### config.mk
export PLATFORM = asap7
export DESIGN_NAME = alu_serial_ctrl
export DESIGN_NICKNAME = d
export VERILOG_FILES = /design/src/rtl/alu_pkg.sv /design/src/rtl/piso_shift_reg.sv /design/src/rtl/alu_serial_ctrl.sv
export SDC_FILE = /design/constraint.sdc
export NUM_CORES = 1
export LEC_CHECK = 0
export ABC_CLOCK_PERIOD_IN_PS = 238
export BUFFER_PORTS_ARGS = -buffer_cell BUFx2_ASAP7_75t_R
export CORE_MARGIN = 1.2
export CORE_UTILIZATION = 50
export CORNER = TC
export CTS_CLUSTER_DIAMETER = 10
export DETAILED_ROUTE_END_ITERATION = 12
export PLACE_DENSITY_LB_ADDON = 0.3
export SLEW_MARGIN = 10
export SYNTH_ARGS = -nofsm -noshare
export SYNTH_HDL_FRONTEND = slang
export SYNTH_SLANG_ARGS = --single-unit
### constraint.sdc
# times in ps, capacitances in fF
create_clock -name clk -period 238 [get_ports clk]
set_input_delay 23.8 -clock clk [delete_from_list [all_inputs] [get_ports clk]]
set_output_delay 23.8 -clock clk [all_outputs]
set_load 1 [all_outputs]
### src/rtl/alu_pkg.sv
// Shared encodings for the bit-serial ALU sequencer: operation codes, slice selects, FSM states.
package alu_pkg;

   localparam logic [2:0] OP_ADD = 3'b000;
   localparam logic [2:0] OP_AND = 3'b001;
   localparam logic [2:0] OP_OR  = 3'b010;
   localparam logic [2:0] OP_NOT = 3'b011;
   localparam logic [2:0] OP_SUB = 3'b100;

   localparam logic [1:0] SEL_SUM = 2'd0;
   localparam logic [1:0] SEL_AND = 2'd1;
   localparam logic [1:0] SEL_OR  = 2'd2;
   localparam logic [1:0] SEL_NOT = 2'd3;

   typedef enum logic [1:0] {
      ST_IDLE = 2'd0,
      ST_RUN  = 2'd1,
      ST_DONE = 2'd2
   } state_t;

   function automatic logic op_legal(input logic [2:0] op);
      return op <= OP_SUB;
   endfunction

   function automatic logic [1:0] op_sel(input logic [2:0] op);
      logic [1:0] sel;
      case (op)
         OP_AND:  sel = SEL_AND;
         OP_OR:   sel = SEL_OR;
         OP_NOT:  sel = SEL_NOT;
         default: sel = SEL_SUM;
      endcase
      return sel;
   endfunction

endpackage

### src/rtl/piso_shift_reg.sv
// Right-shifting register with parallel load, serial in at the MSB, serial out at the LSB.
// Single-cycle; load takes priority over shift, no backpressure.
module piso_shift_reg #(
   parameter int WIDTH = 8
) (
   input  logic             clk,
   input  logic             rst_n,
   input  logic             load,
   input  logic [WIDTH-1:0] load_val,
   input  logic             shift,
   input  logic             ser_in,
   output logic             ser_out,
   output logic [WIDTH-1:0] par_out
);

   logic [WIDTH-1:0] q;

   always_ff @(posedge clk or negedge rst_n) begin
      if (!rst_n) begin
         q <= '0;
      end else if (load) begin
         q <= load_val;
      end else if (shift) begin
         q <= {ser_in, q[WIDTH-1:1]};
      end
   end

   assign ser_out = q[0];
   assign par_out = q;

endmodule

### src/rtl/alu_serial_ctrl.sv
// Bit-serial sequencer for a shared one-bit ALU slice: WIDTH+1 cycles from accept to done pulse.
// start is only sampled in IDLE; requests while busy are dropped, illegal ops get a one-cycle err.
module alu_serial_ctrl
   import alu_pkg::*;
#(
   parameter int WIDTH = 8
) (
   input  logic             clk,
   input  logic             rst_n,
   input  logic             start,
   input  logic [2:0]       op,
   input  logic [WIDTH-1:0] a_in,
   input  logic [WIDTH-1:0] b_in,
   output logic             busy,
   output logic             done,
   output logic             err,
   output logic [WIDTH-1:0] result,
   output logic             cout,
   output logic             overflow,
   output logic             slice_a,
   output logic             slice_b,
   output logic             slice_cin,
   output logic [1:0]       slice_op,
   input  logic             slice_result,
   input  logic             slice_cout
);

   localparam int CW = $clog2(WIDTH);
   localparam logic [CW-1:0] LAST_BIT = CW'(WIDTH - 1);

   state_t          state, state_nxt;
   logic [2:0]      op_r;
   logic [CW-1:0]   cnt;
   logic            carry_r;
   logic            accept, illegal, run, last_bit, arith, is_sub;
   logic            a_ser, b_ser, res_ser;
   logic [WIDTH-1:0] a_par, b_par, res_par, res_next;
   logic            unused_bits;

   always_ff @(posedge clk or negedge rst_n) begin
      if (!rst_n) state <= ST_IDLE;
      else        state <= state_nxt;
   end

   always_comb begin
      state_nxt = state;
      accept    = 1'b0;
      illegal   = 1'b0;
      busy      = 1'b0;
      done      = 1'b0;
      case (state)
         ST_IDLE: begin
            if (start) begin
               if (op_legal(op)) begin
                  accept    = 1'b1;
                  state_nxt = ST_RUN;
               end else begin
                  illegal = 1'b1;
               end
            end
         end
         ST_RUN: begin
            busy = 1'b1;
            if (cnt == LAST_BIT) state_nxt = ST_DONE;
         end
         ST_DONE: begin
            busy      = 1'b1;
            done      = 1'b1;
            state_nxt = ST_IDLE;
         end
         default: state_nxt = ST_IDLE;
      endcase
   end

   assign run      = (state == ST_RUN);
   assign last_bit = run && (cnt == LAST_BIT);
   assign is_sub   = (op_r == OP_SUB);
   assign arith    = (op_r == OP_ADD) || is_sub;

   // SUB is a + ~b + 1: invert b here, the +1 comes from the preset carry.
   assign slice_a   = run & a_ser;
   assign slice_b   = run & (b_ser ^ is_sub);
   assign slice_cin = run & arith & carry_r;
   assign slice_op  = run ? op_sel(op_r) : SEL_SUM;

   assign res_next = {slice_result, res_par[WIDTH-1:1]};

   always_ff @(posedge clk or negedge rst_n) begin
      if (!rst_n) begin
         op_r     <= OP_ADD;
         cnt      <= '0;
         carry_r  <= 1'b0;
         err      <= 1'b0;
         result   <= '0;
         cout     <= 1'b0;
         overflow <= 1'b0;
      end else begin
         err <= illegal;
         if (accept) begin
            op_r    <= op;
            carry_r <= (op == OP_SUB);
            cnt     <= '0;
         end else if (run) begin
            cnt <= cnt + 1'b1;
            if (arith) carry_r <= slice_cout;
            if (last_bit) begin
               result   <= res_next;
               cout     <= arith & slice_cout;
               // carry_r still holds the carry into the MSB on this edge
               overflow <= arith & (carry_r ^ slice_cout);
            end
         end
      end
   end

   piso_shift_reg #(.WIDTH(WIDTH)) u_a_sr (
      .clk      (clk),
      .rst_n    (rst_n),
      .load     (accept),
      .load_val (a_in),
      .shift    (run),
      .ser_in   (1'b0),
      .ser_out  (a_ser),
      .par_out  (a_par)
   );

   piso_shift_reg #(.WIDTH(WIDTH)) u_b_sr (
      .clk      (clk),
      .rst_n    (rst_n),
      .load     (accept),
      .load_val (b_in),
      .shift    (run),
      .ser_in   (1'b0),
      .ser_out  (b_ser),
      .par_out  (b_par)
   );

   piso_shift_reg #(.WIDTH(WIDTH)) u_res_sr (
      .clk      (clk),
      .rst_n    (rst_n),
      .load     (accept),
      .load_val ({WIDTH{1'b0}}),
      .shift    (run),
      .ser_in   (slice_result),
      .ser_out  (res_ser),
      .par_out  (res_par)
   );

   assign unused_bits = ^{a_par[WIDTH-1:1], b_par[WIDTH-1:1], res_par[0], res_ser};

endmodule

==> results of run 1 <==
[stage by stage]
stage	std cells	setup WS [ps]	setup TNS [ps]	hold slack (ps)	instance area (µm²)
after floorplan	277	31.8	0	2.64	38.1
after global placement	372	11.8	0	54.8	42.4
after detailed placement	372	8.27	0	55.1	42.4
after CTS	412	-24.3	-117	0.117	46.0
after global routing	430	-34.0	-173	-0.778	47.9
final	430	-24.1	-104	2.52	47.9
[timing repair]
item	CTS	global route
gates resized for setup	12	8
pin swaps	2	2
hold buffers	21	3
gates cloned	0	1
endpoints found under the setup margin	7	21
endpoints found under the hold margin	21	3
setup buffers	11	14
[final cells by class]
type	instances	area share, %
sequential	43	34.0
clock buffer	7	1.55
timing repair buffer	104	18.6
tap	60	3.65
inverter	34	3.35
multi-input combinational	138	34.7
clock inverter	1	0.152
tie	43	3.92
[kinds of logic after synthesis]
logic type	count (synthesis)	share of synthesized area, %
simple gates	72	18.6
compound gates	64	26.2
buf+inv	54	9.62
flops	43	45.0
xor+xnor	1	0.443
other cells	1	0.121
[registers in the layout, indices dropped and copies added (netlist names)]
name,count
result,8
u_a_sr.par_out,8
u_b_sr.par_out,8
u_res_sr.par_out,7
cnt,3
op_r,3
state,2
carry_r,1
cout,1
err,1
overflow,1
[power by group through the flow]
stage               clock (mW)  sequential [mW]  combinational, mW
finish                   0.126            0.440              0.760
global route             0.133            0.447              0.796
floorplan                    0            0.436              0.545
CTS                      0.126            0.440              0.700
global placement             0            0.448              0.630
detailed placement           0            0.450              0.640
[synthesized netlist by cell type, types with 2 or more instances]
library cell	count
AOI21x1	7
AO21x1	17
OR3x1	16
OA21x2	3
BUFx2	10
AND3x1	30
NAND2x1	3
NOR2x1	4
BUFx6f	4
OA31x2	3
OAI21x1	7
DFFASRHQNx1	43
BUFx4f	3
OA211x2	2
BUFx3	3
AND4x1	9
AO31x2	16
INVx1	32
AND2x2	4
AOI211x1	7
[how the worst max path moves through the flow]
stage,from,endpoint,slack [ps]
finish,state[0],slice_cin,-24
global route,state[0],slice_cin,-34
CTS,state[0],slice_cin,-24
detailed placement,state[1],cout,8
global placement,state[1],cout,12
floorplan,state[0],carry_r,32
[metal layers]
metal / wire, µm / part of all wire, %
M4: 60 / 8.2
M3: 376 / 51
M7: 0 / 0
M6: 0 / 0
M2: 269 / 37
M5: 27 / 3.7
[worst max-delay path, stage by stage, from the launching register on]
cell         delay (ps)
DFFASRHQNx1          68
BUFx3                29
INVx4                14
AND4x1               33
AND2x2               21
BUFx3                16
[cells in the final DEF, fill, tap and decap left out, types with 2 or more instances in the layout]
cell,count
AND2x2,2
AND2x4,2
AND3x1,30
AND4x1,9
AO21x1,17
AO31x2,16
AOI211x1,7
AOI21x1,7
BUFx2,63
BUFx3,36
BUFx6f,8
DFFASRHQNx1,43
INVx1,32
NAND2x1,3
NAND2x2,2
NOR2x1,4
OA211x2,2
OA21x2,3
OA31x2,3
OAI21x1,7
OR3x1,16
TIEHIx1,43
==> summary.txt, run 1 <==
Power and ir drop
  • Clock power share: 9.5%
  • Switching power: 0.489 mW
  • Pwr Density: 27700 mW/mm²
  • Tot Pwr: 1.33 mW
  • Peak supply drop: 7.67 mV
  • Comb power frac: 57.3%
  • Register share of total power: 33.2%
  • Sw frac: 36.9%
  • Pint: 0.837 mW
  • Leakage: 34.3 nW

Place
  • HPWL Detailed: 497 µm
  • Number of buffers added on ports: 41
  • Final RePlAce weighted congestion: 0.552

Clock network
  • CTS H-tree depth: 2
  • CTS tree: done
  • Clk sinks: 43
  • Clock-pin transition on the worst setup and hold timing paths: 41 ps
  • Clock latency on the worst-skew pair: 56 ps
  • CTS Buf Count: 5
  • Root Driver: BUFx2
  • Clk buf depth: 2

STA
  • Fmax: 3820 MHz
  • Worst slew margin: 40.6%
  • Slew @ Worst Pin: 190 ps
  • Final worst setup slack: -24.1 ps
  • Final hold vios: 0
  • Slew Viols, Final: 0
  • Final Skew: 5.72 ps
  • # setup viols final: 6
  • RSZ-0062 raised after global routing: yes
  • Tmin final: 262 ps
  • Crit share post-route: 110%

Floorplanning
  • Core Rows: 30
  • Starting density of the core: 53.1%
  • CORE AREA: 68.2 µm²
  • Die Y: 10.9 µm
  • I/O pin total: 42
  • Die area: 119 µm²
  • Die width: 10.9 µm

Run
  • Max-cap viol count: 0

Final layout
  • Layout cell share with drive strength beyond 1: 40.0%
  • Multi-input gate area: 16.7 µm²
  • Register Area: 16.3 µm²
  • Inserted Diodes: 0
  • Filler cell count: 346
  • Final core occ: 70.2%
  • Fin nets: 393
  • Area Growth Syn to Fin: 32.3%

Detailed routing
  • Overall routed net length: 734 µm
  • DRT iter0 DRCs: 72
  • First-pass DRT Iterations: 3
  • Residual DRC: 0
  • Vias/cell: 6.32
  • Drt wl/cell: 1.71 µm
  • Vias: 2718
  • Post-route ant nets: 0

Critical path
  • CP endpoint kind: output port
  • Worst flop-to-flop path startpoint: state[1]
  • R2R depth: 6
  • Critical Path RT: 214 ps
  • Reg2reg end: result[7]
  • CP Max Fanout: 6
  • Critical Path AT: 238 ps
  • WS Path Type: flop to output port
  • Crit path launch type: flop
  • Register-to-register setup slack: 4 ps

Yosys
  • Post-synthesis sequential area ratio: 45.0%
  • Area share of the largest cell type after synthesis: 45.0%
  • Main synth FF type: DFFASRHQNx1
  • Synth Warn #: 1
  • Syn Area/Cell: 0.154 µm²
  • Register bit total from synthesis: 43
  • Yosys top cell by area: DFFASRHQNx1
  • Synth area leaders: DFFASRHQNx1 (45%), AO31x2 (10%), AND3x1 (7.2%)
  • Synthesized instance count: 235
  • Share of flip-flops with an asynchronous set or reset: 100%
  • Post-synth cell types: 32
  • Post-Syn Area: 36.2 µm²

Global route
  • GR Util M2: 16.2%
  • Grt M4 use: 2.46%
  • GR Util M3: 15.5%
  • Grt total ovfl: 0
  • All-Layer GR Usage: 7.54%
  • Busiest grt layer: M2
  • First-pass GRT wire length: 1180 µm
  • Number of global-route vias before repair: 2525
  • Largest net degree at the start of global routing: 44

Hold path
  • Worst Min Path Start: a_in[6]
  • Hold depth: 4
  • Hold Path Sink: u_a_sr.par_out[6]
  • Worst min-delay path class: input port to flop

Run status
  • Status: finished with violations
  • Failing checks: negative setup slack
No activity file was read; power rests on OpenSTA's default activity.
==> run 2, diff against run 1 <==
--- a/config.mk
+++ b/config.mk
@@ -11,6 +11,7 @@
 export CORE_UTILIZATION = 50
 export CORNER = TC
 export CTS_CLUSTER_DIAMETER = 10
+export CTS_CLUSTER_SIZE = 16
 export DETAILED_ROUTE_END_ITERATION = 12
 export PLACE_DENSITY_LB_ADDON = 0.3
 export SLEW_MARGIN = 10
==> constraint.sdc (replaced) <==
# times in ps, capacitances in fF
create_clock -name clk -period 238 [get_ports clk]
set_input_delay 11.9 -clock clk [delete_from_list [all_inputs] [get_ports clk]]
set_output_delay 11.9 -clock clk [all_outputs]
set_load 1 [all_outputs]
==> summary.txt, run 2 (synthesized netlist as in run 1, its figures left out) <==
Critical path
  • CP Max Fanout: 4
  • Crit path launch type: flop
  • Critical Path RT: 226 ps
  • Critical Path AT: 239 ps
  • CP endpoint kind: output port
  • WS Path Type: flop to output port
  • R2R depth: 6

STA
  • Final hold vios: 0
  • # setup viols final: 7
  • Slew @ Worst Pin: 194 ps
  • Crit share post-route: 105%
  • Slew Viols, Final: 0
  • Fmax: 3990 MHz
  • Worst slew margin: 39.5%
  • Tmin final: 251 ps
  • Final Skew: 5.43 ps
  • Final worst setup slack: -12.7 ps
  • RSZ-0062 raised after global routing: yes

Detailed routing
  • Overall routed net length: 830 µm
  • First-pass DRT Iterations: 4
  • Drt wl/cell: 1.83 µm
  • DRT iter0 DRCs: 69
  • Post-route ant nets: 0
  • Residual DRC: 0
  • Vias/cell: 6.34
  • Vias: 2870

Clock network
  • CTS tree: done
  • Clock-pin transition on the worst setup and hold timing paths: 38 ps
  • Clk buf depth: 2
  • Clock latency on the worst-skew pair: 55 ps
  • CTS Buf Count: 5
  • Clk sinks: 43
  • CTS H-tree depth: 2
  • Root Driver: BUFx2

Hold path
  • Worst min-delay path class: input port to async pin

Place
  • Final RePlAce weighted congestion: 0.547
  • # placed instances: 370
  • HPWL Detailed: 481 µm
  • Pre-CTS setup slack: -13.6 ps
  • Post-DP Area: 42.2 µm²
  • Number of buffers added on ports: 41

Power and ir drop
  • Leakage: 39.2 nW
  • Tot Pwr: 1.38 mW
  • Pwr Density: 27200 mW/mm²
  • Peak supply drop: 6.36 mV

Run status
  • Failing checks: negative setup slack
  • Status: finished with violations

Global route
  • Largest net degree at the start of global routing: 44
  • Grt total ovfl: 0
  • Number of global-route vias before repair: 2648
  • First-pass GRT wire length: 1270 µm
  • All-Layer GR Usage: 8.09%

Final layout
  • Most common cell after layout, fill and taps aside: BUFx2
  • Fin nets: 416
  • Layout cell share with drive strength beyond 1: 44.0%
  • Commonest cells after routing, fill and taps aside: BUFx2 (81), DFFASRHQNx1 (43), TIEHIx1 (43), BUFx3 (33), INVx1 (32)
  • Final core occ: 74.5%
  • Fin area: 50.8 µm²
  • Final non-filler cell total: 453
  • Area Growth Syn to Fin: 40.3%
  • Inserted Diodes: 0

Floorplanning
  • Die area: 119 µm²
  • Starting density of the core: 53.1%
  • CORE AREA: 68.2 µm²
  • Core Rows: 30
  • I/O pin total: 42
  • Die width: 10.9 µm
  • Die Y: 10.9 µm

Run
  • Max-cap viol count: 0
[run 2: cell types whose count changed in the layout (fill, tap and decap cells not counted), moves of 3 or more]
cell | previous run | this run
BUFx2 | 63 | 81
BUFx6f | 8 | 12
BUFx12f | 1 | 4
BUFx3 | 36 | 33
[run 2: path summary, 6_finish.rpt]
kind	startpoint	to	slack, ps
setup / recovery	state[0]	busy	-13
hold / removal	rst_n	result[4]	4
setup reg to reg	state[0]	u_res_sr.par_out[7]	-3
hold reg to reg	result[2]	result[2]	55
max in group asynchronous	rst_n	u_b_sr.par_out[1]	190
min in group clk	op[0]	op_r[0]	5
[run 2: what timing repair did]
item	in CTS	in global routing
cloned	2	4
gates resized for setup	25	18
hold buffers	40	1
setup endpoints to repair	18	42
pin swaps	18	8
setup buffers	20	10
hold endpoints to repair	67	1
[run 2: critical path: stages, from the launching register on]
cell         delay (ps)
DFFASRHQNx1          72
BUFx10               33
BUFx12f              19
AND2x4               19
OR2x2                22
BUFx3                18
[run 2: per-layer routing]
layer	vias to the layer above	track usage [%]	part of all wire, %	wire, µm
M3	206	16.8	52	429
M1	1086	-	-	-
M4	28	2.53	11	91
M5	0	2.34	3.3	27
M6	0	0	0	0
M2	1550	17.5	34	281
M7	-	0	0	0
[run 2: area by class of cell]
cell class | instances | area [µm²]
Fill cell | 317 | 17.4
Multi-Input combinational cell | 137 | 16.7
Sequential cell | 43 | 16.3
Timing Repair Buffer | 127 | 11.6
Tie cell | 43 | 1.88
Tap cell | 60 | 1.75
Inverter | 34 | 1.71
Clock buffer | 8 | 0.787
Timing Repair inverter | 1 | 0.0875
[run 2: stage by stage]
stage / hold slack [ps] / TNS [ps]
2_1_floorplan: -9.26 / 0
3_3_place_gp: 43.3 / -11.9
3_5_place_dp: 43.4 / -21.8
4_1_cts: 0.781 / -168
5_1_grt: 2.66 / -148
6_report: 4.13 / -57.1
[run 2: report_power, final]
part	internal, mW	switching (mW)	leakage (nW)
registers	0.368	0.0719	7.58
logic	0.452	0.369	30.8
clock network	0.0535	0.0678	0.887
==> run 3, diff against run 2 <==
--- a/config.mk
+++ b/config.mk
@@ -17,4 +17,6 @@
 export SLEW_MARGIN = 10
 export SYNTH_ARGS = -nofsm -noshare
 export SYNTH_HDL_FRONTEND = slang
+export SYNTH_HIERARCHICAL = 1
+export SYNTH_MINIMUM_KEEP_SIZE = 0
 export SYNTH_SLANG_ARGS = --single-unit
==> summary.txt, run 3 <==
Final layout
  • Fin nets: 429
  • Most common cell after layout, fill and taps aside: BUFx2
  • Final core occ: 72.0%
  • Commonest cells after routing, fill and taps aside: BUFx2 (92), DFFASRHQNx1 (43), TIEHIx1 (43), INVx1 (39), BUFx3 (23)
  • Inserted Diodes: 0
  • Layout cell share with drive strength beyond 1: 47.3%
  • Area Growth Syn to Fin: 39.6%

Power and ir drop
  • Switching power: 0.491 mW
  • Register share of total power: 31.9%
  • Comb power frac: 60.9%
  • Peak supply drop: 6.81 mV
  • Sw frac: 35.2%
  • Clock power share: 7.2%
  • Pwr Density: 29100 mW/mm²
  • Pint: 0.905 mW
  • Leakage: 34.0 nW

Critical path
  • Crit path launch type: flop
  • Critical Path AT: 312 ps
  • WS Path Type: flop to flop
  • Register-to-register setup slack: -21 ps
  • Reg2reg end: u_res_sr/par_out[4]
  • R2R depth: 9
  • Critical Path RT: 291 ps
  • CP endpoint kind: flop
  • Worst flop-to-flop path startpoint: state[0]
  • CP Max Fanout: 6

Floorplanning
  • CORE AREA: 66.5 µm²
  • Die width: 10.7 µm
  • I/O pin total: 42
  • Die area: 114 µm²
  • Starting density of the core: 51.6%
  • Die Y: 10.7 µm
  • Core Rows: 30

Detailed routing
  • Vias/cell: 5.87
  • First-pass DRT Iterations: 2
  • Post-route ant nets: 0
  • Overall routed net length: 718 µm
  • Residual DRC: 0
  • Drt wl/cell: 1.54 µm
  • Vias: 2737
  • DRT iter0 DRCs: 44

STA
  • Final worst setup slack: -21.2 ps
  • Hold slack final: -1.77 ps
  • Fmax: 3860 MHz
  • RSZ-0062 raised after global routing: yes
  • Setup TNS: -338 ps
  • Slew @ Worst Pin: 197 ps
  • Final Skew: 5.57 ps
  • Crit share post-route: 109%
  • Slew Viols, Final: 0
  • Final hold vios: 6
  • Worst slew margin: 38.4%
  • Tmin final: 259 ps
  • # setup viols final: 20

Run
  • Max-cap viol count: 0

Clock network
  • CTS tree: done
  • Root Driver: BUFx2
  • Clk sinks: 43
  • CTS H-tree depth: 2
  • Clk buf depth: 2
  • Clock-pin transition on the worst setup and hold timing paths: 42 ps
  • CTS Buf Count: 5
  • Clock latency on the worst-skew pair: 55 ps

Run status
  • Status: finished with violations
  • Failing checks: negative hold slack, negative setup slack

Yosys
  • Synthesized instance count: 241
  • Syn Area/Cell: 0.142 µm²
  • Post-Syn Area: 34.3 µm²
  • Synth Warn #: 35

Global route
  • All-Layer GR Usage: 7.80%
  • Largest net degree at the start of global routing: 44
  • First-pass GRT wire length: 1140 µm
  • Grt total ovfl: 0
  • Number of global-route vias before repair: 2561

Place
  • HPWL Detailed: 470 µm
  • Number of buffers added on ports: 41
  • Final RePlAce weighted congestion: 0.556

Hold path
  • Worst min-delay path class: input port to async pin
-- run 3: metrics by stage --
step	total power [mW]	instances	area, µm²	setup slack, ps
2_1_floorplan	1.08	288	36.9	-1.97
3_3_place_gp	1.15	390	41.1	10.4
3_5_place_dp	1.16	390	41.1	8.87
4_1_cts	1.34	451	46.3	-20.2
5_1_grt	1.45	466	47.9	-29.7
6_report	1.40	466	47.9	-21.2
-- run 3: timing repair --
action / CTS / global route
hold endpoints to repair: 64 / 10
pin swaps: 1 / 4
setup buffers: 14 / 4
gates cloned: 0 / 2
hold buffers: 40 / 10
gates resized for setup: 17 / 12
endpoints found under the setup margin: 7 / 31
-- run 3: worst max-delay path by stage --
| stage | startpoint | end | slack, ps | cells past startpoint |
|---|---|---|---|---|
| after CTS | state[0] | slice_cin | -20 | 6 |
| after detailed placement | state[0] | u_a_sr/par_out[4] | 9 | 7 |
| after global routing | state[0] | slice_cin | -30 | 6 |
| after global placement | state[0] | u_a_sr/par_out[4] | 10 | 7 |
| final | state[0] | u_res_sr/par_out[4] | -21 | 9 |
| after floorplan | state[0] | u_a_sr/par_out[4] | -2 | 8 |
-- run 3: power by group through the flow --
stage               clock network [mW]  logic, mW  registers [mW]
detailed placement                   0      0.704           0.458
CTS                              0.101      0.800           0.444
floorplan                            0      0.629           0.449
global route                     0.107      0.888           0.451
global placement                     0      0.697           0.456
finish                           0.101      0.850           0.444
-- run 3: layout make-up --
cell class                      instances  area, µm²
Timing Repair Buffer                  125       10.9
Inverter                               46       2.25
Tap cell                               60       1.75
Tie cell                               52       2.27
Clock buffer                            6      0.437
Sequential cell                        43       16.3
Clock inverter                          2      0.146
Fill cell                             344       18.6
Multi-Input combinational cell        132       13.9
-- run 3: layer usage --
metal  global-route usage (%)  wire (µm)  share of wire, %
M4                       2.73         70               9.7
M7                          0          0                 0
M6                          0          0                 0
M2                       17.1        258                36
M3                       16.1        368                51
M5                       2.08         21               2.9
-- run 3: critical path, stage by stage, from the launching register on --
cell and delay [ps]:
DFFASRHQNx1 72, BUFx6f 26, INVx3 8, AND2x4 21, BUFx3 19, BUFx6f 20
BUFx12f 19, NAND2x1 8, OA211x2 36, AO21x2 26
